## src/rtl/csa_accumulator.sv

```systemverilog
// Carry-save group accumulator: 4:2-compresses redundant (sum, carry) beats, resolves once per group.
// Optional CSA_ACC_SAT_EN: saturate out_data on overflow instead of two's-complement wrap.
module csa_accumulator #(
  parameter int unsigned WIDTH      = 16,
  parameter int unsigned ACC_WIDTH  = 20,
  parameter int unsigned COUNT_BITS = 4
) (
  input  logic                 clk,
  input  logic                 rst_n,
  input  logic                 in_valid,
  output logic                 in_ready,
  input  logic [WIDTH-1:0]     in_sum,
  input  logic [WIDTH-1:0]     in_carry,
  input  logic                 in_last,
  output logic                 out_valid,
  input  logic                 out_ready,
  output logic [ACC_WIDTH-1:0] out_data,
  output logic                 out_overflow,
  output logic                 busy
);

  localparam int unsigned IW = WIDTH + COUNT_BITS + 1;
  localparam int unsigned CW = COUNT_BITS + 1;
  localparam logic [CW-1:0] CNT_MAX = {1'b1, {COUNT_BITS{1'b0}}};
  localparam logic [ACC_WIDTH-1:0] SAT_MAX = {1'b0, {(ACC_WIDTH-1){1'b1}}};
  localparam logic [ACC_WIDTH-1:0] SAT_MIN = {1'b1, {(ACC_WIDTH-1){1'b0}}};

  typedef enum logic [1:0] {IDLE, ACCUM, RESOLVE, HOLD} state_t;

  state_t          state;
  logic [IW-1:0]   acc_s, acc_c;
  logic [CW-1:0]   cnt;

  logic [IW-1:0]   op_a, op_b, s1, c1, s2, c2, total;
  logic [CW-1:0]   cnt_nxt;
  logic            beat_acc, group_end, ovf_c;
  logic [ACC_WIDTH-1:0] res_c;

  // 4:2 compressor built from two stacked 3:2 stages; carries shift left, MSB drops.
  always_comb begin
    op_a = {{(IW-WIDTH){in_sum[WIDTH-1]}}, in_sum};
    op_b = {{(IW-WIDTH){in_carry[WIDTH-1]}}, in_carry};
    s1   = acc_s ^ acc_c ^ op_a;
    c1   = ((acc_s & acc_c) | (acc_s & op_a) | (acc_c & op_a)) << 1;
    s2   = s1 ^ c1 ^ op_b;
    c2   = ((s1 & c1) | (s1 & op_b) | (c1 & op_b)) << 1;
  end

  // Group control terms and the single carry-propagate resolve.
  always_comb begin
    beat_acc  = in_valid && in_ready;
    cnt_nxt   = cnt + CW'(1);
    group_end = in_last || (cnt_nxt == CNT_MAX);
    total     = acc_s + acc_c;
    ovf_c     = !((&total[IW-1:ACC_WIDTH-1]) || !(|total[IW-1:ACC_WIDTH-1]));
`ifdef CSA_ACC_SAT_EN
    if (ovf_c) res_c = total[IW-1] ? SAT_MIN : SAT_MAX;
    else       res_c = total[ACC_WIDTH-1:0];
`else
    res_c = total[ACC_WIDTH-1:0];
`endif
  end

  always_ff @(posedge clk or negedge rst_n) begin
    if (!rst_n) begin
      state        <= IDLE;
      acc_s        <= '0;
      acc_c        <= '0;
      cnt          <= '0;
      in_ready     <= 1'b0;
      out_valid    <= 1'b0;
      out_data     <= '0;
      out_overflow <= 1'b0;
      busy         <= 1'b0;
    end else begin
      case (state)
        IDLE, ACCUM: begin
          in_ready <= 1'b1;
          if (beat_acc) begin
            acc_s <= s2;
            acc_c <= c2;
            cnt   <= cnt_nxt;
            busy  <= 1'b1;
            if (group_end) begin
              state    <= RESOLVE;
              in_ready <= 1'b0;
            end else begin
              state <= ACCUM;
            end
          end
        end
        RESOLVE: begin
          out_data     <= res_c;
          out_overflow <= ovf_c;
          out_valid    <= 1'b1;
          state        <= HOLD;
        end
        HOLD: begin
          if (out_ready) begin
            out_valid <= 1'b0;
            in_ready  <= 1'b1;
            busy      <= 1'b0;
            acc_s     <= '0;
            acc_c     <= '0;
            cnt       <= '0;
            state     <= IDLE;
          end
        end
        default: state <= IDLE;
      endcase
    end
  end

endmodule

```

## config.mk

```make
export PLATFORM = ihp-sg13g2
export DESIGN_NAME = csa_accumulator
export DESIGN_NICKNAME = d
export VERILOG_FILES = /design/src/rtl/csa_accumulator.sv
export SDC_FILE = /design/constraint.sdc
export NUM_CORES = 1
export LEC_CHECK = 0
export CORE_ASPECT_RATIO = 0.5
export CORE_MARGIN = 17
export CORE_UTILIZATION = 50
export DETAILED_ROUTE_END_ITERATION = 6
export DONT_BUFFER_PORTS = 1
export GPL_TIMING_DRIVEN = 0
export HOLD_SLACK_MARGIN = 0.15
export MAX_ROUTING_LAYER = Metal4
export PLACE_DENSITY_LB_ADDON = 0.08
export SYNTH_ARGS = -nofsm -noshare
export SYNTH_HDL_FRONTEND = slang
export SYNTH_SLANG_ARGS = --single-unit
```

## constraint.sdc

```tcl
create_clock -name clk -period 3.7 [get_ports clk]
set_input_delay 0.185 -clock clk [delete_from_list [all_inputs] [get_ports clk]]
set_output_delay 0.185 -clock clk [all_outputs]
set_load 0.01 [all_outputs]
```

Yosys cells after proc, flatten, opt, wreduce, memory -nomap -nowiden
Cells that the tools add are included.
{"block": "word_totals", "regBits": 73, "out_inout_bits": 24, "word_cells": 66}
{"block": "classes", "addsub": 2, "n_eq_ne": 6, "n_mux": 20, "bitwise": 14, "n_reduce_logical": 15}
{"cell": "AND 20 bit", "count": 6}
{"cell": "one-hot mux 21 bit (2 select lines)", "count": 2}
{"cell": "bitwise XOR 21 bit", "count": 4}
{"cell": "OR 20 bit", "count": 4}
{"cell": "two-way mux 21 bit", "count": 3}
{"cell": "adder 21 bit", "count": 1}
{"cell": "two-way mux 5 bit", "count": 2}
{"cell": "one-hot mux 5 bit (2 select lines)", "count": 1}
{"cell": "AND reduction 2 bit", "count": 4}
{"cell": "two-way mux 2 bit", "count": 3}
{"cell": "one-hot mux 1 bit (2 select lines)", "count": 3}
{"cell": "one-hot mux 2 bit (3 select lines)", "count": 1}
{"cell": "adder 5 x 1 -> 5 bit, second input constant", "count": 1}
{"cell": "equality test 5 bit, second input constant", "count": 1}
{"cell": "two-way mux 1 bit", "count": 5}
{"cell": "equality test 2 bit, second input constant", "count": 2}
{"cell": "!= test 2 bit, second input constant", "count": 2}
{"cell": "nonzero test 2 bit", "count": 2}
{"cell": "OR reduction 2 bit", "count": 2}
{"cell": "AND reduction 3 bit", "count": 1}
{"cell": "equality test 2 x 1 -> 1 bit, second input constant", "count": 1}
{"cell": "zero test 1 bit", "count": 2}
{"cell": "zero test 2 bit", "count": 1}
{"cell": "logical OR 1 bit", "count": 2}
{"cell": "logical AND 1 bit", "count": 1}

Depth between registers and ports, before layout
Gate-level depths: netlist (run 1).
{"block": "depth", "depth_word": 8, "ltp_mapped": 11, "ltp_nobuf": 10}

Worst setup path before layout (run 1)
Ideal clock, no wire load.
{"block": "synth_timing", "path_kind": "reg-to-reg", "from": "reg acc_c[7]", "to": "reg out_overflow", "t_arrival_ns": 1.522, "required_time_ns": 3.573, "slack_ns": 2.051, "path_stages_with_launch": 12, "n_path_buf": 1, "cell_sequence": "dfrbpq_1 buf_8 xnor2_1 or3_1 a21oi_2 or4_1 a221oi_1 nor3_1 nor3_2 mux2_1 xnor2_1 o21ai_1"}
{"block": "synth_between", "elab_chain_cells": 5, "elab_cells_between_ends": 6, "cone_classes": "add/sub (1); reduce/logical (5)"}
{"item": "from (decl)", "line": "31", "text": "logic [IW-1:0] acc_s, acc_c;"}
{"item": "from (signal assigned)", "line": "68", "text": "acc_c <= '0;"}
{"item": "from (signal assigned)", "line": "81", "text": "acc_c <= c2;"}
{"item": "from (signal assigned)", "line": "104", "text": "acc_c <= '0;"}
{"item": "adder 21 bit *", "line": "54", "text": "total = acc_s + acc_c;"}
{"item": "OR reduction 2 bit", "line": "55", "text": "ovf_c = !((&total[IW-1:ACC_WIDTH-1]) || !(|total[IW-1:ACC_WIDTH-1]));"}
{"item": "zero test 1 bit", "line": "55"}
{"item": "logical OR 1 bit *", "line": "55"}
{"item": "zero test 1 bit *", "line": "55"}
{"item": "to (signal assigned)", "line": "94", "text": "out_overflow <= ovf_c;"}
{"item": "to (decl)", "line": "18", "text": "output logic out_overflow,"}
Every way passes the cells marked *; elsewhere a longest branch is shown, timed or not.
A chain may end at the register's enable or synchronous reset.

Worst setup path after layout (run 1)
{"block": "layout_timing", "from": "reg acc_c[3]", "to": "reg out_overflow"}
The elaborated chain is that of the path after synthesis.

==> results of run 1 <==
flip-flops by register name (all words and copies together), names as in the netlist:
| name | cells |
|---|---|
| state | 2 |
| busy | 1 |
| out_overflow | 1 |
| cnt | 5 |
| out_data | 20 |
| out_valid | 1 |
| in_ready | 1 |
| acc_s | 21 |
| acc_c | 20 |
final cells by class:
type	instances	area, um2
plain buffers	50	530
clock inverters	8	43.5
flip-flops and latches	72	3530
fillers	912	6700
clock buffers	17	749
repair buffers	61	679
inverters	11	59.9
multi-input cells	454	4650
routing by layer:
metal	vias up	wire (um)	GRT usage, %
Metal1	2163	-	-
Metal2	1778	9110	20.2
Metal3	54	8010	13.8
Metal4	0	160	0
Metal5	-	0	-
power groups by stage:
stage	sequential, uW	combinational, uW	clock, uW
floorplan	1650	1380	0
global placement	1690	1640	0
detailed placement	1700	1710	0
CTS	1700	1790	952
global route	1720	2000	986
finish	1680	1790	935
placed cells by master, fill, tap and decap left out, types with 4 or more instances in the layout:
| cell | instances |
|---|---|
| o21ai_1 | 82 |
| nand2_1 | 76 |
| xnor2_1 | 74 |
| dfrbpq_1 | 72 |
| buf_1 | 62 |
| nor2_1 | 55 |
| a21oi_1 | 55 |
| a21o_1 | 27 |
| xor2_1 | 26 |
| dlygate4sd3_1 | 26 |
| inv_1 | 19 |
| buf_16 | 16 |
| buf_2 | 10 |
| nand3_1 | 9 |
| buf_8 | 7 |
| buf_4 | 7 |
| and2_1 | 7 |
| nor3_1 | 6 |
| nand2b_1 | 5 |
| mux2_1 | 5 |
| a22oi_1 | 4 |
logic make-up after synthesis:
logic type	count (synthesis)	share of synthesized area, %
compound gates	172	19.2
buf+inv	61	6.72
xor+xnor	100	16.5
simple gates	177	16.2
mux	5	1.03
flops	72	40.2
per-stage QoR:
stage	cells	setup WS [ns]	cell area (um2)	util, %
after CTS	660	1.45	10100	59.9
after detailed placement	610	1.65	8940	52.8
after global placement	587	1.76	8770	51.8
after floorplan	587	2.05	8770	-
after global routing	673	1.48	10200	60.5
final	673	1.65	10200	60.5
timing repair:
action,CTS,global route
hold endpoints to repair,107,1
hold buffers,25,1
setup buffers,0,0
worst max-delay path by stage:
stage              from           end  slack [ns]  cells after the start
6_report       acc_c[3]  out_overflow        1.65                     12
3_5_place_dp   acc_c[5]  out_overflow        1.65                     12
4_1_cts           rst_n  out_data[14]        1.45                      1
3_3_place_gp   acc_c[7]  out_overflow        1.76                     11
5_1_grt        acc_c[5]  out_overflow        1.48                     12
2_1_floorplan  acc_c[7]  out_overflow        2.05                     11
tightest hold or removal path, delay by kind of cell:
family	cells	cell delay, ns
compound gates	3	0.24
==> results.md, run 1 <==
* Final setup viols at 0
* Routed Wire Length at 17.3 mm
* Die width at 221 um
* CTS Buffer Depth at 2
* Slew of the pin with the lowest slew margin at 0.278 ns
* Netlist cell types at 32
* Slowest CP cell: a221oi_1
* Clk pwr share at 21.2%
* Rows at 24
* R2R setup slack at 1.65 ns
* Die height at 128 um
* Area growth syn-to-layout at 16.8%
* First-pass GRT wire length at 26.9 mm
* RR Endpoint: out_overflow
* Seq/Total Area, Yosys at 40.2%
* Post-Syn Nets at 624
* Starting DRT DRC Count at 198
* Fin crit period at 2.05 ns
* Core box area at 16,900 um2
* Dpl hpwl at 12.2 mm
* CTS Buf Count at 17
* Unrepaired setup endpoints after global routing: no
* TritonCTS clock tree: built
* Cell Area, Synth at 8770 um2
* Congestion Overflow GR at 0
* Final hold slack at 0.162 ns
* Via count at 3,995
* Ys flop type: dfrbpq_1
* Mean post-synth cell area at 14.9 um2
* Worst R2R Start: acc_c[3]
* H-tree Lvls at 4
* CTS Root Cell: buf_8
* Number of nets in the finished design at 704
* Average wire per standard cell at 25.7 um
* Max-fanout violation count at 1
* Routed Antenna Nets at 0
* Number of global-route vias before repair at 4,105
* Pleak at 0.487 uW
* CP Capture Type: flip-flop
* Hold path start: in_carry[6]
* Via density at 5.94
* Yosys reg bits at 72
* Worst-path fanout max at 8
* Leading area contributor after synthesis: dfrbpq_1
* WHS Endpoint: acc_c[7]
* Clock-pin slew on the worst setup and hold paths at 0.03 ns
* Pwr per Cell Area at 430 nW/um2
* Inserted Diodes at 0
* Worst-path cell chain: buf_4 -> buf_1 -> a21o_1 -> a21oi_2 -> a21oi_2 -> or4_1 -> a221oi_1 -> nor3_1 -> nor3_2 -> mux2_1 -> xnor2_1 -> o21ai_1
* CP max stage delay at 0.27 ns
* Pins Over Slew Limit at 0
* DRC violations left at 0
* IO Port Bufs at 0
* Synth top area cells: dfrbpq_1 40%, xnor2_1 12%, o21ai_1 8.5%, nand2_1 6.3%, a21oi_1 5.7%
* Most frequent cell after synthesis: o21ai_1
* Synthesized instance count at 587
* Sw Ratio at 32.1%
* Antenna violations before repair at 0
* Final Wtd Congestion at 0.592
* Max_cap viols at 0
* Hold path depth at 3
* CP bufs+invs at 2
* Failing checks: max-fanout violations
* Synth top cells by count: 82 x o21ai_1, 76 x nand2_1, 74 x xnor2_1
* # IOs at 61
* Tapcell count at 0
* DIE AREA at 28,300 um2
* Seq pwr share at 38.2%
* Int Power at 2990 uW
* CP startpoint kind: flip-flop
* Initial Util at 51.8%
* Class of the worst hold path: in2reg
* Peak supply drop at 5.09 mV
* Clock Skew at 0.0107 ns
* Logic pwr share at 40.6%
* Critical path class: reg2reg
* Worst r2r path cells at 12
* Max_slew headroom at 88.9%
* Post-route clock period utilization at 55.3%
* Total track usage at 11.6%
* Outcome: finished, violations left
* Power Total at 4410 uW
* Post-synth top area share at 40.2%
* Max Clk Rate at 488 MHz
* Later-pin clock latency in the skew report at 0.30 ns
* Psw at 1410 uW
* CP arrival at 2.22 ns
* CP delay by family, top: compound AO/OA/AOI/OAI gates
* Cts repair resizes at 0
* Layout cell share with drive strength beyond 1 at 7.43%
* Hold Fails Final Rpt at 0
* 1st-pass router iterations at 4
* Most frequent CP cell: a21oi_2
* Syn. warnings at 1
* Largest net degree at the start of global routing at 73
* CTS sink count at 72
* Setup_tns at 0 ns
* CP required at 3.87 ns
Note: power is estimated with default switching activity, not from simulation.
==> run 2: changes to the inputs <==
Clock period 3.7 ns to 1.84 ns, I/O delays scaled along.
==> run 2 against run 1 <==
Net effect:
- the flow still finishes with violations (max-fanout violations)
- clock power rose by 100%
- sequential cell count did not move
- critical endpoint unchanged
- clock skew grew 0.0026 ns
- worst hold slack gained 0.0067 ns
- register-to-register slack got worse by 1.6 ns
- largest cell class unchanged
- sequential share of layout area shrank 2.9 points
- non-clock buffer count grew 59
- count of clock-buffer cells in the layout stayed put
- highest routed layer unchanged
==> results.md, run 2 (synthesis gave the netlist of run 1 again) <==
* DIE AREA at 28,300 um2
* Largest net degree at the start of global routing at 73
* Inserted Diodes at 0
* Via count at 4,297
* Logic pwr share at 45.0%
* Slew of the pin with the lowest slew margin at 0.282 ns
* Max Clk Rate at 557 MHz
* Number of global-route vias before repair at 4,316
* Number of nets in the finished design at 763
* Seq pwr share at 35.4%
* Fin crit period at 1.79 ns
* Congestion Overflow GR at 0
* CTS Buf Count at 17
* Final hold slack at 0.168 ns
* CP required at 2.01 ns
* # IOs at 61
* Failing checks: max-fanout violations
* Unrepaired setup endpoints after global routing: yes
* First-pass GRT wire length at 28.5 mm
* Max_cap viols at 0
* Routed Wire Length at 18.4 mm
* Starting DRT DRC Count at 314
* Max-fanout violation count at 2
* CP max stage delay at 0.24 ns
* Sw Ratio at 31.4%
* CTS sink count at 72
* DRC violations left at 0
* DR WL Metal3 at 8.14 mm
* Reg area at 3530 um2
* Psw at 3030 uW
* CTS Root Cell: buf_8
* CTS Buffer Depth at 2
* Layout cell share with drive strength beyond 1 at 8.33%
* Slowest CP cell: or4_1
* Area of the multi-input gates at 4680 um2
* Die width at 221 um
* Biggest register: acc_s
* Dpl hpwl at 12.2 mm
* Clock Skew at 0.0133 ns
* Routed Antenna Nets at 0
* Placed cells at 610
* Antenna violations before repair at 0
* Biggest regs: acc_s (21), acc_c (20), out_data (20)
* Class of the worst hold path: in2reg
* Initial Util at 51.8%
* Pins Over Slew Limit at 0
* Clk pwr share at 19.6%
* Commonest non-fill, non-tap cell in the layout: o21ai_1
* Post-route clock period utilization at 97.5%
* Int Power at 6620 uW
* Rows at 24
* Fill count at 845
* DR WL Metal4 at 271 um
* Final Wtd Congestion at 0.592
* Outcome: finished, violations left
* WL Metal2 at 9.95 mm
* Tapcell count at 0
* Peak supply drop at 10.1 mV
* Most frequent cells in the layout: 82 x o21ai_1, 75 x nand2_1, 74 x xnor2_1
* Power Total at 9650 uW
* Worst-path fanout max at 7
* 1st-pass router iterations at 4
* Worst-path cell chain: buf_16 -> and3_1 -> o21ai_1 -> a21oi_2 -> or4_1 -> a221oi_1 -> buf_2 -> nor3_2 -> nor3_2 -> mux2_1 -> xnor2_1 -> o21ai_1
* Max_slew headroom at 88.8%
* H-tree Lvls at 4
* Final setup viols at 0
* CP arrival at 1.97 ns
* CP startpoint kind: flip-flop
* Later-pin clock latency in the skew report at 0.30 ns
* Core box area at 16,900 um2
* Hold Fails Final Rpt at 0
* Via density at 5.87
* Critical path class: reg2reg
* TritonCTS clock tree: built
* Average wire per standard cell at 25.1 um
* Pleak at 0.450 uW
* R2R setup slack at 0.05 ns
* Max reg flops at 21
* Area growth syn-to-layout at 27.5%
* CP Capture Type: flip-flop
* Post-route insts no fill at 732
* Clock-pin slew on the worst setup and hold paths at 0.03 ns
* Pwr per Cell Area at 863 nW/um2
* Die height at 128 um
* IO Port Bufs at 0
* Total track usage at 12.3%
==> run 2: cell count changes in the layout (fill, tap and decap cells not counted), sizes merged <==
cell and change:
dlygate4sd3 +45, buf +14
==> run 2: path summary, 6_finish.rpt <==
check                      startpoint           end  cells past startpoint
max                          acc_c[6]  out_overflow                     12
min                        in_sum[15]     acc_c[20]                      5
max reg2reg                  acc_c[6]  out_overflow                     12
min reg2reg                    cnt[1]        cnt[1]                      1
max in group asynchronous       rst_n      acc_s[8]                      2
min in group asynchronous       rst_n   out_data[1]                      2
==> run 2: repair_timing <==
action | in CTS | in global routing
pin swaps | 7 | 20
hold buffers | 69 | 3
setup buffers | 7 | 25
resized for setup | 9 | 10
endpoints found under the hold margin | 114 | 73
setup endpoints to repair | 2 | 8
cloned | 0 | 0
==> run 2: final cells by class <==
cell class | instances | share of cell area (%)
multi-input combinational | 454 | 41.8
sequential | 72 | 31.6
timing repair buffer | 125 | 14.9
clock buffer | 17 | 6.70
buffer | 45 | 4.06
inverter | 11 | 0.535
clock inverter | 8 | 0.389
==> run 2: critical path, delay by kind of cell (launching register included) <==
family	cells	cell delay (ns)
simple gates	4	0.50
mux	1	0.20
xor+xnor	1	0.10
buf+inv	2	0.21
flops	1	0.20
compound gates	4	0.46
==> run 2: power by group through the flow <==
| stage | sequential, uW | clock [uW] | combinational [uW] |
|---|---|---|---|
| 3_3_place_gp | 3400 | 0 | 3290 |
| 6_report | 3420 | 1890 | 4340 |
| 3_5_place_dp | 3410 | 0 | 3450 |
| 5_1_grt | 3490 | 1980 | 4800 |
| 2_1_floorplan | 3330 | 0 | 2770 |
| 4_1_cts | 3400 | 1910 | 4140 |
==> run 2: routing by layer <==
layer	track usage, %	up-vias	share of wire, %
Metal2	22.1	1960	54
Metal3	14.1	53	44
Metal5	-	-	0
Metal4	0	0	1.5
Metal1	-	2284	-
==> run 2: through the flow <==
stage                     worst slack [ns]  area (um2)  util (%)  setup TNS [ns]
after floorplan                      0.191        8770         -               0
after global placement              -0.103        8770      51.8          -0.103
after detailed placement            -0.209        8940      52.8          -0.243
after CTS                          0.00102       11000      64.7               0
after global routing               -0.0796       11200      66.0          -0.122
final                               0.0451       11200      66.0               0
==> run 3: changes to the inputs <==
Settings changed: CORE_UTILIZATION 50 to 45.
==> run 3 against run 2 <==
Net effect:
- the flow finishes with violations (max-fanout violations, negative setup slack)
- sequential cell count unchanged
- cell area down 1.0%
- clock power about the same
- register-to-register slack worse by 0.05 ns
- via count down 1.2%
- critical path depth unchanged
- final cell count down 2.0%
- first-iteration DRC count down 17%
- sequential power about the same
- maximum frequency down 2.8%
- worst hold slack worse by 0.016 ns
- utilization down 6.5 points
- critical endpoint unchanged
- largest cell class unchanged
==> results.md, run 3 (synthesis gave the netlist of run 1 again) <==
* Biggest regs: acc_s (21), acc_c (20), out_data (20)
* DR WL Metal4 at 283 um
* Worst-path cell chain: buf_16 -> and3_1 -> o21ai_1 -> a21oi_2 -> or4_1 -> a221oi_1 -> buf_2 -> nor3_2 -> nor3_2 -> mux2_1 -> xnor2_1 -> o21ai_1
* DIE AREA at 30,700 um2
* Peak supply drop at 8.72 mV
* Critical Path Stages at 12
* CP arrival at 2.02 ns
* Outcome: finished, violations left
* CP bufs+invs at 2
* Commonest non-fill, non-tap cell in the layout: o21ai_1
* First-pass GRT wire length at 28.8 mm
* Area growth syn-to-layout at 26.2%
* # IOs at 61
* Class of the worst hold path: in2reg
* Largest net degree at the start of global routing at 73
* Antenna violations before repair at 0
* Total track usage at 11.3%
* TritonCTS clock tree: built
* Pleak at 0.562 uW
* Dpl hpwl at 12.7 mm
* IO Port Bufs at 0
* Most frequent cells in the layout: 82 x o21ai_1, 76 x nand2_1, 74 x xnor2_1
* Worst-path fanout max at 5
* Max-fanout violation count at 2
* Max_cap viols at 0
* Routed Wire Length at 18.3 mm
* CP Capture Type: flip-flop
* CTS Buffer Depth at 2
* DRC violations left at 0
* Via count at 4,247
* Clock Skew at 0.00492 ns
* Tapcell count at 0
* Power Total at 9480 uW
* Final setup viols at 1
* CP max stage delay at 0.24 ns
* CP delay by family, top: simple AND/OR/NAND/NOR gates
* Pwr per Cell Area at 857 nW/um2
* CTS Buf Count at 17
* Critical path class: reg2reg
* Via density at 5.92
* Layout cell share with drive strength beyond 1 at 8.51%
* Setup_tns at -0.00737 ns
* Die width at 231 um
* CP required at 2.01 ns
* Fin crit period at 1.85 ns
* Hold Fails Final Rpt at 0
* Slowest CP cell: or4_1
* 1st-pass router iterations at 4
* WL Metal2 at 9.74 mm
* CTS sink count at 72
* Number of nets in the finished design at 748
* Slew of the pin with the lowest slew margin at 0.271 ns
* Hold path depth at 5
* Final Wtd Congestion at 0.587
* Worst setup margin at -0.00737 ns
* Die height at 133 um
* Congestion Overflow GR at 0
* Worst r2r path cells at 12
* Max_slew headroom at 89.2%
* Post-route clock period utilization at 100%
* Later-pin clock latency in the skew report at 0.30 ns
* Unrepaired setup endpoints after global routing: yes
* DR WL Metal3 at 8.28 mm
* Routed Antenna Nets at 0
* Inserted Diodes at 0
* Max reg flops at 21
* Initial Util at 47.2%
* Max Clk Rate at 541 MHz
* Average wire per standard cell at 25.5 um
* Failing checks: max-fanout violations, negative setup slack
* Biggest register: acc_s
* Pins Over Slew Limit at 0
* Number of global-route vias before repair at 4,389
* Clock-pin slew on the worst setup and hold paths at 0.03 ns
* CTS Root Cell: buf_8
* CP startpoint kind: flip-flop
* H-tree Lvls at 4
* Rows at 25
* Core box area at 18,600 um2
* Starting DRT DRC Count at 262
run 3: final cells by class:
cell class | instances | area, um2
inverter | 11 | 59.9
clock inverter | 8 | 43.5
fill | 960 | 7530
sequential | 72 | 3530
timing repair buffer | 108 | 1540
clock buffer | 17 | 749
multi-input combinational | 454 | 4670
buffer | 47 | 474
run 3: power breakdown:
part | switching (uW) | internal, uW
sequential | 323 | 3090
clock | 565 | 1310
combinational | 2090 | 2100
total | 2980 | 6500
run 3: worst min-delay path, delay by kind of cell:
family	cells	cell delay [ns]
AOI/OAI and AO/OA	4	0.27
and+or+nand+nor	1	0.05
run 3: layer usage:
| layer | track usage [%] | part of all wire (%) |
|---|---|---|
| Metal2 | 19.9 | 53 |
| Metal3 | 13.5 | 45 |
| Metal4 | 0 | 1.5 |
| Metal5 | - | 0 |
run 3: final timing paths:
path                           start            to  slack (ns)
max                         acc_c[5]  out_overflow      -0.007
min                        in_sum[2]      acc_c[4]        0.15
max reg2reg                 acc_c[5]  out_overflow      -0.007
min reg2reg                   cnt[3]        cnt[3]        0.31
max in group asynchronous      rst_n  out_data[15]        1.27
min in group asynchronous      rst_n      acc_c[6]        0.48
run 3: metrics by stage:
| step | util, % | instance area, um2 | setup slack (ns) | instances | hold slack (ns) |
|---|---|---|---|---|---|
| finish | 59.5 | 11100 | -0.00737 | 717 | 0.153 |
| global route | 59.5 | 11100 | -0.120 | 717 | 0.160 |
| CTS | 58.6 | 10900 | 0.000256 | 707 | -0.0783 |
| detailed placement | 48.1 | 8940 | -0.205 | 610 | 0.215 |
| global placement | 47.2 | 8770 | -0.0811 | 587 | 0.216 |
| floorplan | - | 8770 | 0.191 | 587 | 0.189 |
run 3: timing repair:
action | 4_1_cts | 5_1_grt
resized for setup | 8 | 13
hold endpoints to repair | 113 | 73
setup endpoints to repair | 2 | 11
hold buffers | 67 | 3
setup buffers | 5 | 12
pin swaps | 6 | 22
